[src/rtl/instr_cache_pkg.sv]
// Shared definitions for the direct-mapped instruction cache: nop encoding,
// refill FSM states and the PC field split derived from the geometry.
package instr_cache_pkg;

  localparam logic [31:0] INSTR_NOP = 32'h0000_0000;

  typedef enum logic {
    ST_IDLE = 1'b0,
    ST_FILL = 1'b1
  } fill_state_e;

  typedef struct packed {
    logic [5:0] off_bits;
    logic [5:0] idx_bits;
    logic [5:0] tag_bits;
  } addr_split_t;

  function automatic addr_split_t addr_split(input int num_lines, input int line_words);
    addr_split_t s;
    s.off_bits = 6'($clog2(line_words) + 2);
    s.idx_bits = 6'($clog2(num_lines));
    s.tag_bits = 6'(32 - $clog2(line_words) - 2 - $clog2(num_lines));
    return s;
  endfunction

endpackage

[src/rtl/icache_fill_fsm.sv]
// Line refill sequencer: walks one cache line word by word over the memory
// req/valid handshake and remembers whether an invalidate hit the line in flight.
module icache_fill_fsm
  import instr_cache_pkg::*;
#(
  parameter int LINE_WORDS = 4,
  parameter int CW         = $clog2(LINE_WORDS)
) (
  input  logic          clk_i,
  input  logic          rst_ni,
  input  logic          start_i,
  input  logic [31:0]   miss_base_i,
  input  logic          inv_i,
  input  logic          mem_valid_i,
  output fill_state_e   state_o,
  output logic          mem_req_o,
  output logic [31:0]   mem_addr_o,
  output logic [31:0]   base_o,
  output logic [CW-1:0] cnt_o,
  output logic          wr_en_o,
  output logic          last_o,
  output logic          abort_o
);

  fill_state_e   state_q;
  logic          req_q;
  logic [31:0]   addr_q;
  logic [31:0]   base_q;
  logic [CW-1:0] cnt_q;
  logic          abort_q;

  // Refill state, word counter, request address and abort flag
  always_ff @(posedge clk_i or negedge rst_ni) begin
    if (!rst_ni) begin
      state_q <= ST_IDLE;
      req_q   <= 1'b0;
      addr_q  <= 32'h0000_0000;
      base_q  <= 32'h0000_0000;
      cnt_q   <= '0;
      abort_q <= 1'b0;
    end else begin
      case (state_q)
        ST_IDLE: begin
          if (start_i) begin
            state_q <= ST_FILL;
            req_q   <= 1'b1;
            addr_q  <= miss_base_i;
            base_q  <= miss_base_i;
            cnt_q   <= '0;
            abort_q <= 1'b0;
          end
        end
        ST_FILL: begin
          if (inv_i) begin
            abort_q <= 1'b1;
          end
          // The final beat also clears abort, overriding a same-cycle invalidate.
          if (mem_valid_i) begin
            if (cnt_q == CW'(LINE_WORDS - 1)) begin
              state_q <= ST_IDLE;
              req_q   <= 1'b0;
              cnt_q   <= '0;
              abort_q <= 1'b0;
            end else begin
              cnt_q  <= cnt_q + CW'(1);
              addr_q <= addr_q + 32'd4;
            end
          end
        end
        default: begin
          state_q <= ST_IDLE;
          req_q   <= 1'b0;
        end
      endcase
    end
  end

  assign state_o    = state_q;
  assign mem_req_o  = req_q;
  assign mem_addr_o = addr_q;
  assign base_o     = base_q;
  assign cnt_o      = cnt_q;
  assign abort_o    = abort_q;
  assign wr_en_o    = (state_q == ST_FILL) && mem_valid_i;
  assign last_o     = wr_en_o && (cnt_q == CW'(LINE_WORDS - 1));

endmodule

[src/rtl/instr_cache.sv]
// Direct-mapped read-only instruction cache between fetch and instruction
// memory: zero-latency hit path, stall plus whole-line refill on a miss.
module instr_cache
  import instr_cache_pkg::*;
#(
  parameter int NUM_LINES  = 16,
  parameter int LINE_WORDS = 4
) (
  input  logic        CLK,
  input  logic        Reset,
  input  logic [31:0] PcF,
  output logic [31:0] InstrF,
  output logic        StallF,
  input  logic        Inv,
  output logic        MemReq,
  output logic [31:0] MemAddr,
  input  logic [31:0] MemRdata,
  input  logic        MemValid
);

  localparam addr_split_t SPLIT = addr_split(NUM_LINES, LINE_WORDS);
  localparam int OB = int'(SPLIT.off_bits);
  localparam int IB = int'(SPLIT.idx_bits);
  localparam int TB = int'(SPLIT.tag_bits);
  localparam int CW = OB - 2;

  logic [31:0]          data_q [NUM_LINES][LINE_WORDS];
  logic [TB-1:0]        tag_q  [NUM_LINES];
  logic [NUM_LINES-1:0] valid_q;
  logic [NUM_LINES-1:0] valid_d;

  fill_state_e   state_s;
  logic [31:0]   base_s;
  logic [CW-1:0] cnt_s;
  logic          wr_en_s;
  logic          last_s;
  logic          abort_s;

  logic [CW-1:0] off_s;
  logic [IB-1:0] idx_s;
  logic [TB-1:0] tag_s;
  logic [IB-1:0] fill_idx_s;
  logic [TB-1:0] fill_tag_s;
  logic [31:0]   miss_base_s;
  logic          hit_s;
  logic          start_s;
  logic          unused_s;

  assign off_s       = PcF[OB-1:2];
  assign idx_s       = PcF[OB+IB-1:OB];
  assign tag_s       = PcF[31:OB+IB];
  assign fill_idx_s  = base_s[OB+IB-1:OB];
  assign fill_tag_s  = base_s[31:OB+IB];
  assign miss_base_s = {PcF[31:OB], {OB{1'b0}}};
  assign unused_s    = ^{PcF[1:0], base_s[OB-1:0]};

  assign hit_s   = (state_s == ST_IDLE) && valid_q[idx_s] && (tag_q[idx_s] == tag_s);
  // An invalidate in IDLE suppresses the refill that a miss would otherwise start.
  assign start_s = (state_s == ST_IDLE) && !hit_s && !Inv;

  icache_fill_fsm #(
    .LINE_WORDS (LINE_WORDS),
    .CW         (CW)
  ) u_fill_fsm (
    .clk_i       (CLK),
    .rst_ni      (Reset),
    .start_i     (start_s),
    .miss_base_i (miss_base_s),
    .inv_i       (Inv),
    .mem_valid_i (MemValid),
    .state_o     (state_s),
    .mem_req_o   (MemReq),
    .mem_addr_o  (MemAddr),
    .base_o      (base_s),
    .cnt_o       (cnt_s),
    .wr_en_o     (wr_en_s),
    .last_o      (last_s),
    .abort_o     (abort_s)
  );

  // Fetch-side lookup result
  always_comb begin
    if (hit_s) begin
      InstrF = data_q[idx_s][off_s];
    end else begin
      InstrF = INSTR_NOP;
    end
    StallF = !hit_s;
  end

  // Next valid bits: invalidate wins, otherwise a clean final beat validates the line
  always_comb begin
    valid_d = valid_q;
    if (Inv) begin
      valid_d = '0;
    end else if (last_s && !abort_s) begin
      valid_d[fill_idx_s] = 1'b1;
    end else begin
      valid_d = valid_q;
    end
  end

  // Valid bits are the only reset storage
  always_ff @(posedge CLK or negedge Reset) begin
    if (!Reset) begin
      valid_q <= '0;
    end else begin
      valid_q <= valid_d;
    end
  end

  // Data and tag arrays written by the refill
  always_ff @(posedge CLK) begin
    if (wr_en_s) begin
      data_q[fill_idx_s][cnt_s] <= MemRdata;
    end
    if (last_s) begin
      tag_q[fill_idx_s] <= fill_tag_s;
    end
  end

endmodule

[config.mk]
export PLATFORM = asap7
export DESIGN_NAME = instr_cache
export DESIGN_NICKNAME = d
export VERILOG_FILES = /design/src/rtl/instr_cache_pkg.sv /design/src/rtl/icache_fill_fsm.sv /design/src/rtl/instr_cache.sv
export SDC_FILE = /design/constraint.sdc
export NUM_CORES = 2
export LEC_CHECK = 0
export BUFFER_PORTS_ARGS = -buffer_cell BUFx2_ASAP7_75t_R
export CAP_MARGIN = 15
export CORE_MARGIN = 0.5
export CORE_UTILIZATION = 35
export CORNER = BC
export DETAILED_ROUTE_END_ITERATION = 12
export GPL_TIMING_DRIVEN = 0
export PLACE_DENSITY = 0.56
export SLEW_MARGIN = 20
export SYNTH_ARGS = -nofsm -noshare
export SYNTH_HDL_FRONTEND = slang
export SYNTH_HIERARCHICAL = 1
export SYNTH_MINIMUM_KEEP_SIZE = 0
export SYNTH_SLANG_ARGS = --single-unit
[constraint.sdc]
# times in ps, capacitances in fF
create_clock -name CLK -period 430 [get_ports CLK]
set_input_delay 43 -clock CLK [delete_from_list [all_inputs] [get_ports CLK]]
set_output_delay 43 -clock CLK [all_outputs]
set_load 5 [all_outputs]
==> results.cfg <==
[floorplanning]
initial_core_util_pct = 35.1
die_h_um = 71.1
io_pins = 134
dieWidth_um = 71.1
num_rows = 259
dieArea_um2 = 5050
core_region_area_um2 = 4890

[worst_hold_path]
hold_class = primary input to flop
hold_path_startpoint = MemRdata[15]
holdPathEnd = data_q[12][79]
whs_path_depth = 5

[detailed_routing]
vias_per_cell = 10.2
vias = 156000
drt_wl_total_um = 93800
drt_iter0_drc = 4315
post_drt_wl_per_cell_um = 6.14
dr.pass1.iters = 8
drc = 0
final_antenna_net_count = 0

[place]
io_buffers = 99
place_hpwl_um = 65200
gp_congestion = 0.793
pre_cts_slack_ps = -159

[critical_path]
critical_path.cell_chain = BUFx2, BUFx6f, BUFx3, BUFx3, BUFx4f, BUFx3, OA211x2, OA21x2, AO21x1, AO21x1, AO21x1, AO21x1, AND4x1, BUFx3
worst_setup_path_start_kind = primary input
required_ps = 387
crit_slowest_cell = BUFx3
rr_startpoint = tag_q[7][4]
critical_path_arrival_ps = 463
critPathMaxStageDelay_ps = 45
r2r_cells = 14
r2r-end = u_fill_fsm/mem_addr_o[9]
cp.buffers_inverters = 7
crit_type = primary input to primary output
critPathMaxFanout = 10
ff2ff_setup_slack_ps = 7
critPathCaptureType = primary output
cp_top_family = buffers and inverters

[sta]
tightest_slew_ps = 174
finalSetupTns_ps = -2069
timing.fmax_mhz = 1980
finalHoldViolations = 0
drv_slew = 0
min_period_ps = 506
whs_ps = 21.7
layout_setup_ws_ps = -75.8
finalClockSkew_ps = 14.2
rsz0062_at_grt = true
setup_violations = 51
slew_headroom_pct = 45.7
finalCritPeriodShare_pct = 118

[global_routing]
grtUsageTotal_pct = 21.1
grt_max_degree = 32
overflow = 0
grt_pass1_wl_um = 113000
grt_pass1_vias = 115000

[clock_tree]
cts.sinks = 2513
cts_root_buf = BUFx16f
cts_tree = built
clockBufferDepth = 4
cts_max_level = 4
numCtsBuffers = 139
clkLatencyLatePin_ps = 108
clkTransAtPathRegs_ps = 28

[cells_and_area]
nets = 14500
diodes = 0
syn_to_final_growth_pct = 8.79
fin_util_pct = 38.2
drive_above_1_share_pct = 26.5
fillers = 24100

[yosys]
synthCells = 13700
syn_avg_cell_area_um2 = 0.125
ys.warnings.count = 33
synth_area_um2 = 1720

[outcome]
violations = negative setup slack
status = finished with violations

[power_and_ir_drop]
p_leak_nw = 1190
powerDensity_nw_per_um2 = 19900
ir_drop_v = 0.00930

[flow_run]
drv_cap = 0
placed cells by master (no fill, tap or decap), types with 27 or more instances in the layout:
| cell | instances |
|---|---|
| AND2x2 | 743 |
| AND3x1 | 131 |
| AND4x1 | 27 |
| AO21x1 | 3338 |
| AO221x1 | 42 |
| AOI21x1 | 91 |
| BUFx12f | 27 |
| BUFx2 | 1436 |
| BUFx24 | 134 |
| BUFx3 | 222 |
| BUFx4f | 89 |
| BUFx6f | 65 |
| DFFASRHQNx1 | 81 |
| DFFHQNx1 | 2432 |
| INVx1 | 715 |
| NAND2x1 | 744 |
| NOR2x1 | 2455 |
| OA211x2 | 748 |
| OA21x2 | 143 |
| OAI21x1 | 78 |
| OAI22x1 | 74 |
| OR2x2 | 67 |
| OR3x1 | 251 |
| OR4x1 | 34 |
| TIEHIx1 | 81 |
tightest hold or removal path: stages:
cell    delay [ps]
BUFx2           11
BUFx2           13
BUFx2           19
BUFx2           28
AO21x1          23
per-layer routing:
layer	GRT usage [%]	up-vias	wire, um
M7	0	-	31
M6	0.268	24	543
M5	10.0	331	7360
M4	14.3	3159	17800
M3	39.8	18400	41000
M2	40.3	87400	27100
M1	-	46700	-
timing repair:
| item | in CTS | in global routing |
|---|---|---|
| hold buffers | 306 | 0 |
| pin swaps | 5 | 42 |
| setup endpoints to repair | 60 | 63 |
| setup buffers | 13 | 33 |
| hold endpoints to repair | 1935 | 0 |
| gates cloned | 0 | 1 |
| gates resized for setup | 257 | 297 |
worst max path at each step:
| stage | from | to | cells past startpoint |
|---|---|---|---|
| finish | PcF[4] | InstrF[15] | 14 |
| global route | tag_q[13][21] | InstrF[29] | 11 |
| CTS | tag_q[6][4] | InstrF[29] | 11 |
| detailed placement | PcF[7] | u_fill_fsm/mem_addr_o[20] | 16 |
| global placement | PcF[7] | u_fill_fsm/mem_addr_o[23] | 16 |
| floorplan | PcF[5] | u_fill_fsm/mem_addr_o[20] | 17 |
layout make-up:
| cell class | count | area, um^2 | share of cell area, % |
|---|---|---|---|
| inverters | 719 | 31.5 | 1.69 |
| multi-input cells | 9137 | 848 | 45.4 |
| clock inverters | 24 | 2.68 | 0.143 |
| repair buffers | 455 | 35.9 | 1.92 |
| flip-flops and latches | 2513 | 740 | 39.6 |
| well taps | 779 | 22.7 | 1.21 |
| tie cells | 85 | 3.72 | 0.199 |
| plain buffers | 1344 | 112 | 6.00 |
| clock buffers | 216 | 73.2 | 3.92 |
stage by stage:
stage	total power, mW	instances	area [um^2]
after floorplan	26.3	13800	1720
after global placement	28.3	14700	1750
after detailed placement	28.3	14700	1750
after CTS	36.7	15200	1860
after global routing	37.6	15300	1870
final	37.3	15300	1870
state kept, by name, indices dropped and copies added, names as in the netlist:
| name | flops |
|---|---|
| u_fill_fsm/mem_addr_o | 32 |
| u_fill_fsm/base_o | 28 |
| u_fill_fsm/state_o | 1 |
| tag_q | 384 |
| u_fill_fsm/mem_req_o | 1 |
| data_q | 2048 |
| u_fill_fsm/cnt_o | 2 |
| u_fill_fsm/abort_o | 1 |
| valid_q | 16 |
report_power, final:
| group | leakage (nW) | total [mW] | switching [mW] | internal (mW) |
|---|---|---|---|---|
| sequential | 329 | 17.2 | 2.46 | 14.7 |
| combinational | 780 | 11.5 | 5.42 | 6.10 |
| clock | 76.3 | 8.58 | 3.51 | 5.07 |
(Power assumes the default switching activity.)
